[src/rtl/fetch_unit.sv]
// Instruction fetch front end: issues in-order imem requests, buffers the returned
// opcodes with their PCs and drops stale responses after a redirect.
module fetch_unit #(
  parameter int unsigned      Width   = 32,
  parameter int unsigned      Depth   = 4,
  parameter logic [Width-1:0] ResetPc = '0
) (
  input  logic             clk,
  input  logic             rst,
  input  logic             halt,
  input  logic             redirect_valid,
  input  logic [Width-1:0] redirect_pc,
  output logic             imem_req_valid,
  input  logic             imem_req_ready,
  output logic [Width-1:0] imem_addr,
  input  logic             imem_rsp_valid,
  input  logic [Width-1:0] imem_rsp_data,
  output logic             out_valid,
  input  logic             out_ready,
  output logic [Width-1:0] out_pc,
  output logic [Width-1:0] out_opcode
);

  localparam int unsigned      CntW = $clog2(Depth + 1);
  localparam int unsigned      PtrW = $clog2(Depth);
  localparam logic [Width-1:0] Nop  = Width'(32'h0000_0013);

  typedef enum logic [0:0] {StRun, StFlush} state_e;

  state_e            state_q, state_d;
  logic [Width-1:0]  fetch_pc_q, fetch_pc_d;
  logic [Width-1:0]  rsp_pc_q, rsp_pc_d;
  logic [CntW-1:0]   outstanding_q, outstanding_d;
  logic [CntW-1:0]   drop_cnt_q, drop_cnt_d;
  logic [CntW-1:0]   count_q, count_d;
  logic [PtrW-1:0]   rd_ptr_q, rd_ptr_d;
  logic [PtrW-1:0]   wr_ptr_q, wr_ptr_d;
  logic [Width-1:0]  pc_mem_q [Depth];
  logic [Width-1:0]  op_mem_q [Depth];

  logic [CntW:0]     in_use;
  logic              req_fire;
  logic              push;
  logic              pop;

  // Credit check covers both in-flight and buffered fetches, so the queue never overflows.
  assign in_use         = {1'b0, outstanding_q} + {1'b0, count_q};
  assign imem_req_valid = rst && !halt && !redirect_valid && (in_use < (CntW + 1)'(Depth));
  assign imem_addr      = fetch_pc_q;
  assign req_fire       = imem_req_valid && imem_req_ready;

  assign out_valid  = (count_q != '0) && !redirect_valid;
  assign out_pc     = out_valid ? pc_mem_q[rd_ptr_q] : '0;
  assign out_opcode = out_valid ? op_mem_q[rd_ptr_q] : Nop;

  assign pop  = out_valid && out_ready;
  assign push = imem_rsp_valid && (state_q == StRun) && !redirect_valid;

  always_comb begin
    state_d       = state_q;
    fetch_pc_d    = fetch_pc_q;
    rsp_pc_d      = rsp_pc_q;
    drop_cnt_d    = drop_cnt_q;
    count_d       = count_q;
    rd_ptr_d      = rd_ptr_q;
    wr_ptr_d      = wr_ptr_q;
    outstanding_d = outstanding_q + CntW'(req_fire) - CntW'(imem_rsp_valid);

    if (req_fire) begin
      fetch_pc_d = fetch_pc_q + Width'(4);
    end

    if (redirect_valid) begin
      fetch_pc_d = redirect_pc;
      rsp_pc_d   = redirect_pc;
      count_d    = '0;
      rd_ptr_d   = '0;
      wr_ptr_d   = '0;
      // A response landing in the redirect cycle is already stale.
      drop_cnt_d = outstanding_q - CntW'(imem_rsp_valid);
      state_d    = (drop_cnt_d != '0) ? StFlush : StRun;
    end else begin
      if (push) begin
        wr_ptr_d = wr_ptr_q + PtrW'(1);
        rsp_pc_d = rsp_pc_q + Width'(4);
      end
      if (pop) begin
        rd_ptr_d = rd_ptr_q + PtrW'(1);
      end
      count_d = count_q + CntW'(push) - CntW'(pop);
      if ((state_q == StFlush) && imem_rsp_valid) begin
        drop_cnt_d = drop_cnt_q - CntW'(1);
        if (drop_cnt_q == CntW'(1)) begin
          state_d = StRun;
        end
      end
    end
  end

  always_ff @(posedge clk or negedge rst) begin
    if (!rst) begin
      state_q       <= StRun;
      fetch_pc_q    <= ResetPc;
      rsp_pc_q      <= ResetPc;
      outstanding_q <= '0;
      drop_cnt_q    <= '0;
      count_q       <= '0;
      rd_ptr_q      <= '0;
      wr_ptr_q      <= '0;
    end else begin
      state_q       <= state_d;
      fetch_pc_q    <= fetch_pc_d;
      rsp_pc_q      <= rsp_pc_d;
      outstanding_q <= outstanding_d;
      drop_cnt_q    <= drop_cnt_d;
      count_q       <= count_d;
      rd_ptr_q      <= rd_ptr_d;
      wr_ptr_q      <= wr_ptr_d;
    end
  end

  // Queue storage needs no reset: entries are only visible while count_q covers them.
  always_ff @(posedge clk) begin
    if (push) begin
      pc_mem_q[wr_ptr_q] <= rsp_pc_q;
      op_mem_q[wr_ptr_q] <= imem_rsp_data;
    end
  end

  a_no_overflow: assert property (@(posedge clk) disable iff (!rst)
    !(push && !pop && (count_q == CntW'(Depth))));

  a_no_spurious_rsp: assert property (@(posedge clk) disable iff (!rst)
    !(imem_rsp_valid && (outstanding_q == '0)));

endmodule

[config.mk]
export PLATFORM = asap7
export DESIGN_NAME = fetch_unit
export DESIGN_NICKNAME = d
export VERILOG_FILES = /design/src/rtl/fetch_unit.sv
export SDC_FILE = /design/constraint.sdc
export NUM_CORES = 1
export LEC_CHECK = 0
export ABC_AREA = 1
export BUFFER_PORTS_ARGS = -buffer_cell BUFx2_ASAP7_75t_R
export CAP_MARGIN = 20
export CORE_MARGIN = 0.5
export CORE_UTILIZATION = 55
export CORNER = BC
export CTS_CLUSTER_DIAMETER = 50
export DETAILED_ROUTE_END_ITERATION = 16
export GPL_TIMING_DRIVEN = 0
export MAX_ROUTING_LAYER = M5
export PLACE_DENSITY_LB_ADDON = 0.05
export RECOVER_POWER = 100
export SLEW_MARGIN = 20
export SYNTH_ARGS = -nofsm -noshare
export SYNTH_HDL_FRONTEND = slang
export SYNTH_SLANG_ARGS = --single-unit
[constraint.sdc]
# times in ps, capacitances in fF
create_clock -name clk -period 405 [get_ports clk]
set_clock_uncertainty 15 [all_clocks]
set_input_delay 40.5 -clock clk [delete_from_list [all_inputs] [get_ports clk]]
set_output_delay 40.5 -clock clk [all_outputs]
set_load 1 [all_outputs]
==> results of run 1 <==
-- repair_timing --
item                      in CTS  in global routing
hold endpoints to repair     234                  5
hold buffers                 248                  4
gates resized for setup        0                  0
-- logic make-up (layout without fill, tap and decap cells) --
logic type	after synthesis	in the layout	share of synthesized area (%)
compound gates	746	746	30.58
xor+xnor	30	30	1.966
fa+ha+maj	2	2	0.1668
buf+inv	248	737	6.725
flops	332	332	42.27
other cells	1	76	0.01787
simple gates	484	484	18.28
-- through the flow --
step           setup TNS (ps)  total power, W  instances  hold slack, ps  utilization (%)
2_1_floorplan               0        0.003560       1918           8.597                -
3_3_place_gp           -6.405        0.003854       2238           26.29            60.59
3_5_place_dp                0        0.003873       2240           26.95            60.74
4_1_cts                     0        0.004906       2557          0.2439            67.00
5_1_grt                     0        0.005041       2561          0.5733            66.67
6_report                    0        0.004896       2561           5.032            66.67
-- sequential cells by signal, indices dropped and copies added, names as in the netlist --
| signal | count |
|---|---|
| state_q | 1 |
| op_mem_q | 128 |
| count_q | 3 |
| wr_ptr_q | 2 |
| outstanding_q | 3 |
| imem_addr | 31 |
| drop_cnt_q | 3 |
| pc_mem_q | 128 |
| rsp_pc_q | 31 |
| rd_ptr_q | 2 |
-- report_power, final --
group | internal, W | leakage (nW) | total, W | switching (W)
Combinational | 0.000981 | 121 | 0.00182 | 0.000835
Sequential | 0.00182 | 44.0 | 0.00210 | 0.000275
Clock | 0.000534 | 7.50 | 0.000985 | 0.000451
Total | 0.00334 | 172 | 0.00490 | 0.00156
-- tightest hold or removal path, stage by stage --
cell	delay (ps)
BUFx2	10
BUFx2	12
BUFx2	12
AND2x2	14
AO221x1	16
-- layout make-up --
type / instances / area, µm² / share of cell area (%)
Buffer: 130 / 10.45 / 3.590
Clock buffer: 64 / 8.923 / 3.064
Timing Repair Buffer: 420 / 30.62 / 10.52
Clock inverter: 5 / 0.3208 / 0.1102
Multi-Input combinational cell: 1262 / 124.4 / 42.72
Inverter: 118 / 5.205 / 1.788
Tie cell: 76 / 3.324 / 1.142
Tap cell: 154 / 4.491 / 1.542
Sequential cell: 332 / 103.5 / 35.53
-- cells in the final DEF (no fill, tap or decap), types with 12 or more instances in the layout --
| cell type | instances |
|---|---|
| BUFx2 | 552 |
| AO21x1 | 318 |
| DFFHQNx1 | 256 |
| NAND2x1 | 237 |
| OA21x2 | 198 |
| NOR2x1 | 129 |
| INVx1 | 115 |
| AOI21x1 | 105 |
| DFFASRHQNx1 | 76 |
| TIEHIx1 | 76 |
| OAI21x1 | 68 |
| AND2x2 | 55 |
| AO21x2 | 39 |
| BUFx8 | 36 |
| XOR2x2 | 28 |
| AND3x1 | 26 |
| NAND3x1 | 12 |
-- routing by layer --
layer / vias up / GRT usage [%] / share of wire, %
M1: 7144 / - / -
M2: 10230 / 33.23 / 38
M3: 970 / 30.36 / 51
M4: 149 / 2.346 / 8.5
M5: 0 / 2.502 / 2.0
M6: 0 / - / 0
M7: - / - / 0
-- how the worst min path moves through the flow --
stage | end | slack (ps) | depth (start not counted)
2_1_floorplan | count_q[0] | 9 | 0
3_3_place_gp | drop_cnt_q[2] | 26 | 1
3_5_place_dp | drop_cnt_q[2] | 27 | 1
4_1_cts | rsp_pc_q[11] | 0.2 | 5
5_1_grt | rsp_pc_q[8] | 0.6 | 5
6_report | rsp_pc_q[8] | 5 | 5
==> results.toml, run 1 <==
[floorplan]
die_h_um = 22.10
coreArea_um2 = 436.7
fp.dieW_um = 22.10
rows = 77
dieArea_um2 = 488.2
initial_core_util_pct = 56.04
pin_count = 169

[route]
drtAntennaViolNets = 0
m4_length_um = 482
wl_m2_um = 2184
drt_iter0_drc = 258
routed_wl_um = 5685
wl_m3_um = 2901
vias = 18493
vias_per_cell = 7.221
dr.pass1.iters = 4
drc = 0
detail_route.wl_per_cell_um = 2.220

[yosys]
synth_most_common_cell = "AO21x1"
yosys.area.top_type = "DFFHQNx1"
postSynth.asyncResetShare_pct = 22.89
synth_seq_cells = 332
yosysWarnings = 1
synthCells = 1843
yosys.area.top_type_share_pct = 30.50
synth_area_um2 = 244.8
syn_area_per_cell_um2 = 0.1328
synth_seq_area_share_pct = 42.27
synth_cell_types = 41
synth_commonest_cells = "AO21x1, DFFHQNx1, NAND2x1"
synthTopCellsByArea = "DFFHQNx1, DFFASRHQNx1, AO21x1"
synthFlopType = "DFFHQNx1"

[worst_setup_path]
crit_required_ps = 447
timing.rr.end = "op_mem_q[1][12]"
reg2reg_slack_ps = 111
max_stage_delay_ps = 55
worstPathCellList = "BUFx2, BUFx2, BUFx2, BUFx2, BUFx2, BUFx2, BUFx2, OA211x2, NAND2x1, NOR2x2, NAND2x1, BUFx2, XOR2x2, NOR2x1, FAx1, XOR2x2"
r2r_start = "wr_ptr_q[1]"
worst-path-stages = 16
critical_path.most_common_cell = "BUFx2"
rr_worst_depth = 7
crit_end = "outstanding_q[2]"
start_kind = "primary input"
cp_top_family = "buffers and inverters"
crit_fanout = 28
crit_buf_inv = 8
end_kind = "flip-flop"
path_class = "primary input to flip-flop"
crit_path_top_delay_cell = "OA211x2"
cp.arrival_ps = 391
crit_start = "rst"

[clock_network]
clk_latency_ps = 74
cts.path.max_buffers = 3
clk_pin_slew_ps = 12
htreeDepth = 2
cts_buffers = 40
post-cts-setup-buffers = 0
cts.sinks = 332
cts-root-buf = "BUFx4"
cts_tree = "built"

[grt]
grt_overflow = 0
track_usage_pct = 18.36
grt_pass1_wl_um = 8861
grt_pass1_vias = 17397
grt_max_degree = 31

[sta]
period_needed_ps = 348.1
finalHoldViolations = 0
fmax_mhz = 2873
post-route-period-util_pct = 85.95
setup_ws_ps = 56.90
rsz0062_at_grt = "false"
worstMarginPinSlew_ps = 113.1
final-max-slew-violation-count = 0
setup_violations = 0
maxSlewHeadroom_pct = 64.65

[cells_and_area]
stdcell_area_um2 = 291.2
layout-drive-gt1-share_pct = 39.76
nNetsFinal = 2453
fillers = 2380
diodes = 0
area_delta_synth_final_pct = 18.97

[placement]
dp_hpwl_um = 4077
port_buffers = 166
gp_congestion = 0.6418
dpl_cell_area_um2 = 265.3
post-place-ws_ps = 67.89

[run]
max_cap_viol_count = 0

[power]
leakagePower_nw = 172.3
max-vdd-ir-drop_mv = 8.051
power_density_nw_per_um2 = 16820

[hold_path]
hold_path_class = "primary input to flip-flop"
worstHoldStart = "redirect_pc[8]"

[run_status]
outcome = "finished, final reports clean"
Note: power is estimated with default switching activity, not from simulation.
==> run 2, diff against run 1 <==
CTS_BUF_LIST = BUFx16f_ASAP7_75t_R   (was not set)
==> results.toml, run 2 (synthesis gave the netlist of run 1 again) <==
[run_status]
outcome = "finished, final reports clean"

[placement]
gp_congestion = 0.6418
dp_hpwl_um = 4077
placed_cells = 2240
port_buffers = 166

[floorplan]
dieArea_um2 = 488.2
pin_count = 169
coreArea_um2 = 436.7
fp.dieW_um = 22.10
initial_core_util_pct = 56.04
rows = 77
die_h_um = 22.10

[power]
max-vdd-ir-drop_mv = 8.808
power_frac_seq_pct = 43.4
power_density_nw_per_um2 = 17190
clkPwrFrac_pct = 19.9
p_switching_w = 0.001565
p_sw_share_pct = 32.49
leakagePower_nw = 165.5
combPwrFrac_pct = 36.7
intPower_w = 0.003253

[cells_and_area]
diodes = 0
nNetsFinal = 2300
layout-drive-gt1-share_pct = 35.13
multi_input_area_um2 = 124.4
instances_no_fill = 2394
area_delta_synth_final_pct = 14.51
register_area_um2 = 103.5
fillers = 2401
largestRegisters = "op_mem_q x128, pc_mem_q x128"
layout_commonest_cell = "BUFx2"
layout_common_cells = "BUFx2, AO21x1, DFFHQNx1"

[clock_network]
cts_buffers = 19
htreeDepth = 1
post-cts-setup-buffers = 0
clk_pin_slew_ps = 20
cts.sinks = 332
hold_buffers = 117
cts.path.max_buffers = 3
cts_tree = "built"
clk_latency_ps = 60
cts-root-buf = "BUFx16f"
cts_resized = 0

[route]
routed_wl_um = 5530
vias_per_cell = 7.358
detail_route.wl_per_cell_um = 2.310
dr.pass1.iters = 5
vias = 17616
drt_iter0_drc = 248
drtAntennaViolNets = 0
drc = 0

[sta]
worstMarginPinSlew_ps = 111.2
setup_violations = 0
fmax_mhz = 2989
final-max-slew-violation-count = 0
rsz0062_at_grt = "false"
finalHoldViolations = 0
post-route-period-util_pct = 82.60
setup_tns_ps = 0
period_needed_ps = 334.5
maxSlewHeadroom_pct = 65.26

[worst_setup_path]
cp.arrival_ps = 363
start_kind = "primary input"
crit_required_ps = 433
crit_fanout = 28
path_class = "primary input to flip-flop"
end_kind = "flip-flop"

[grt]
grt_pass1_vias = 16564
track_usage_pct = 17.69
grt_max_degree = 31
grt_overflow = 0
grt_pass1_wl_um = 8569

[hold_path]
hold_path_class = "primary input to flip-flop"

[run]
max_cap_viol_count = 0
[run 2: cell count changes in the layout (fill, tap and decap cells not counted), sizes merged]
cell / before / now
BUF: 614 / 439
CKINVDC: 0 / 1
INV: 123 / 130
[run 2: critical path, stage by stage]
cell and delay [ps]:
BUFx2 11, BUFx2 13, BUFx2 12, BUFx2 13, BUFx2 34, OA211x2 55, NAND2x1 13, NOR2x2 12
NAND2x1 12, BUFx2 31, XOR2x2 34, NOR2x1 10, FAx1 19, XOR2x2 30
[run 2: final timing paths]
kind	start	to	slack, ps	depth (start not counted)
min in group asynchronous	rst	imem_addr[26]	18	5
hold / removal	redirect_pc[23]	rsp_pc_q[23]	2	5
hold reg to reg	drop_cnt_q[2]	drop_cnt_q[2]	29	1
setup / recovery	rst	outstanding_q[2]	70	14
setup reg to reg	outstanding_q[1]	outstanding_q[2]	118	9
max in group asynchronous	rst	rsp_pc_q[5]	256	6
[run 2: per-stage QoR]
| step | instance area (µm²) | worst slack, ps | hold WS [ps] | utilization, % | total power [W] |
|---|---|---|---|---|---|
| 2_1_floorplan | 248.0 | 145.1 | 8.597 | - | 0.003560 |
| 3_3_place_gp | 264.6 | -6.405 | 26.29 | 60.59 | 0.003854 |
| 3_5_place_dp | 265.3 | 67.89 | 26.95 | 60.74 | 0.003873 |
| 4_1_cts | 281.8 | 86.96 | 0.5101 | 64.52 | 0.004833 |
| 5_1_grt | 280.3 | 62.24 | 0.6789 | 64.18 | 0.004952 |
| 6_report | 280.3 | 70.48 | 2.272 | 64.18 | 0.004818 |
[run 2: cell type report]
class / instances / share of cell area (%)
buffer: 130 / 3.730
clock buffer: 21 / 2.403
clock inverter: 13 / 0.4370
inverter: 118 / 1.857
multi-input combinational: 1262 / 44.38
sequential: 332 / 36.91
tap: 154 / 1.602
tie: 76 / 1.186
timing repair buffer: 288 / 7.491
[run 2: layer usage]
| metal | GRT usage [%] | routed length, µm | vias to the layer above |
|---|---|---|---|
| M7 | - | 0 | - |
| M6 | - | 0 | 0 |
| M5 | 1.599 | 100 | 0 |
| M4 | 1.970 | 421 | 120 |
| M3 | 29.54 | 2816 | 843 |
| M2 | 32.71 | 2191 | 9829 |
| M1 | - | - | 6824 |
[run 2: power groups by stage]
| stage | logic [W] | clock network, W | registers [W] |
|---|---|---|---|
| after global routing | 0.00185 | 0.000994 | 0.00211 |
| after global placement | 0.00173 | 0 | 0.00213 |
| after CTS | 0.00178 | 0.000963 | 0.00209 |
| after floorplan | 0.00146 | 0 | 0.00210 |
| final | 0.00177 | 0.000958 | 0.00209 |
| after detailed placement | 0.00174 | 0 | 0.00213 |
==> run 3, diff against run 2 <==
ABC_AREA = 0   (was 1)
clock period = 320 ps   (was 405 ps; I/O delays follow)
==> results.toml, run 3 <==
[cells_and_area]
layout-drive-gt1-share_pct = 45.06
diodes = 0
layout_common_cells = "BUFx2, DFFHQNx1, NAND2x1"
instances_no_fill = 2482
area_delta_synth_final_pct = 17.97
nNetsFinal = 2389
layout_commonest_cell = "BUFx2"
fin_util_pct = 65.41
largestRegisters = "op_mem_q x128, pc_mem_q x128"

[route]
vias = 18292
m4_length_um = 507
routed_wl_um = 5639
drtAntennaViolNets = 0
detail_route.wl_per_cell_um = 2.272
drt_iter0_drc = 354
vias_per_cell = 7.370
dr.pass1.iters = 4
wl_m2_um = 2133
drc = 0
wl_m3_um = 2890

[worst_setup_path]
path_class = "flip-flop to primary output"
crit_fanout = 10
crit_required_ps = 273
cp.arrival_ps = 263
start_kind = "flip-flop"
end_kind = "primary output"

[floorplan]
dieArea_um2 = 478.5
pin_count = 169
die_h_um = 21.87
coreArea_um2 = 432.2
fp.dieW_um = 21.87
initial_core_util_pct = 55.45
rows = 77

[power]
max-vdd-ir-drop_mv = 11.53
p_switching_w = 0.001973
power_frac_seq_pct = 42.2
clkPwrFrac_pct = 18.2
power_density_nw_per_um2 = 22350
p_sw_share_pct = 31.22
intPower_w = 0.004346
power_w = 0.006319
leakagePower_nw = 179.9
combPwrFrac_pct = 39.6

[yosys]
yosys.area.top_type_share_pct = 31.15
synth_cell_types = 36
yosys.area.top_type = "DFFHQNx1"
syn_area_per_cell_um2 = 0.1303
synth_seq_area_share_pct = 43.17
synthFlopType = "DFFHQNx1"
postSynth.asyncResetShare_pct = 22.89
synth_most_common_cell = "DFFHQNx1"
synth_area_um2 = 239.7
synth_seq_cells = 332
synthCells = 1839
synth_commonest_cells = "DFFHQNx1, NAND2x1, AO21x1"
yosysWarnings = 1
synthTopCellsByArea = "DFFHQNx1, DFFASRHQNx1, NAND2x1"

[placement]
post-place-ws_ps = 4.095
dp_hpwl_um = 4040
placed_cells = 2237
port_buffers = 167
gp_congestion = 0.6295

[sta]
finalHoldViolations = 0
setup_violations = 0
setup_tns_ps = 0
worstMarginPinSlew_ps = 122.8
maxSlewHeadroom_pct = 61.62
final-max-slew-violation-count = 0
setup_ws_ps = 10.47
post-route-period-util_pct = 96.73
period_needed_ps = 309.5
rsz0062_at_grt = "false"
fmax_mhz = 3231

[clock_network]
clk_pin_slew_ps = 14
cts.path.max_buffers = 3
clk_latency_ps = 59
cts-root-buf = "BUFx16f"
cts_buffers = 19
cts.sinks = 332
post-cts-setup-buffers = 0
cts_tree = "built"
htreeDepth = 1

[run]
max_cap_viol_count = 0

[grt]
grt_overflow = 0
grt_pass1_vias = 16537
grt_max_degree = 34
track_usage_pct = 18.14
grt_pass1_wl_um = 8656

[run_status]
outcome = "finished, final reports clean"

[hold_path]
hold_path_class = "primary input to flip-flop"
-- run 3: critical path: stages, from the launching register on --
cell and delay (ps):
DFFASRHQNx1 49, BUFx2 32, BUFx3 29, BUFx2 28
OA211x2 25, OA21x2 19, BUFx2 14
-- run 3: layer usage --
metal | up-vias | global-route usage, % | part of all wire [%]
M1 | 6973 | - | -
M2 | 10088 | 33.01 | 38
M3 | 1112 | 30.34 | 51
M4 | 119 | 2.141 | 9.0
M5 | 0 | 2.116 | 1.9
M6 | 0 | - | 0
M7 | - | - | 0
-- run 3: through the flow --
step | hold slack [ps] | cell area, µm²
4_1_cts | 0.002831 | 283.0
5_1_grt | 0.3681 | 282.7
6_report | 2.220 | 282.7
3_3_place_gp | 30.13 | 259.6
2_1_floorplan | 0.09650 | 242.9
3_5_place_dp | 25.10 | 260.2
-- run 3: timing repair --
action,in CTS,in global routing
endpoints found under the hold margin,271,0
resized for setup,0,1
hold buffers,212,0
setup endpoints to repair,0,12
-- run 3: power by group through the flow --
stage,sequential (W),combinational (W),clock (W)
global route,0.00269,0.00261,0.00120
finish,0.00267,0.00250,0.00115
detailed placement,0.00272,0.00239,0
CTS,0.00267,0.00250,0.00116
global placement,0.00271,0.00237,0
floorplan,0.00269,0.00200,0
-- run 3: logic make-up (layout without fill, tap and decap cells) --
logic type	count (synthesis)	count (layout)	synth area share [%]
AO/OA/AOI/OAI	557	557	24.30
XOR/XNOR	41	41	2.756
adder cells (fa/ha/maj)	2	2	0.1703
buffers and inverters	336	750	8.195
flip-flops	332	332	43.17
other	1	76	0.01825
AND/OR/NAND/NOR	570	570	21.38
-- run 3: layout make-up --
| type | instances | area [µm²] |
|---|---|---|
| Buffer | 156 | 11.69 |
| Inverter | 180 | 7.873 |
| Tie cell | 76 | 3.324 |
| Sequential cell | 332 | 103.5 |
| Clock inverter | 13 | 0.9331 |
| Tap cell | 154 | 4.491 |
| Timing Repair Buffer | 381 | 28.02 |
| Fill cell | 2422 | 149.5 |
| Clock buffer | 20 | 6.415 |
| Multi-Input combinational cell | 1170 | 116.5 |
-- run 3: final timing paths --
path                       cells past startpoint         startpoint  slack, ps         endpoint
max                                            6        rd_ptr_q[0]         10        out_pc[8]
min                                            4  imem_rsp_data[27]          2  op_mem_q[2][27]
max reg2reg                                    8            state_q         37       count_q[2]
min reg2reg                                    2     pc_mem_q[1][0]         30   pc_mem_q[1][0]
max in group asynchronous                      5                rst        228      rsp_pc_q[7]
min in group asynchronous                      5                rst          4    imem_addr[30]
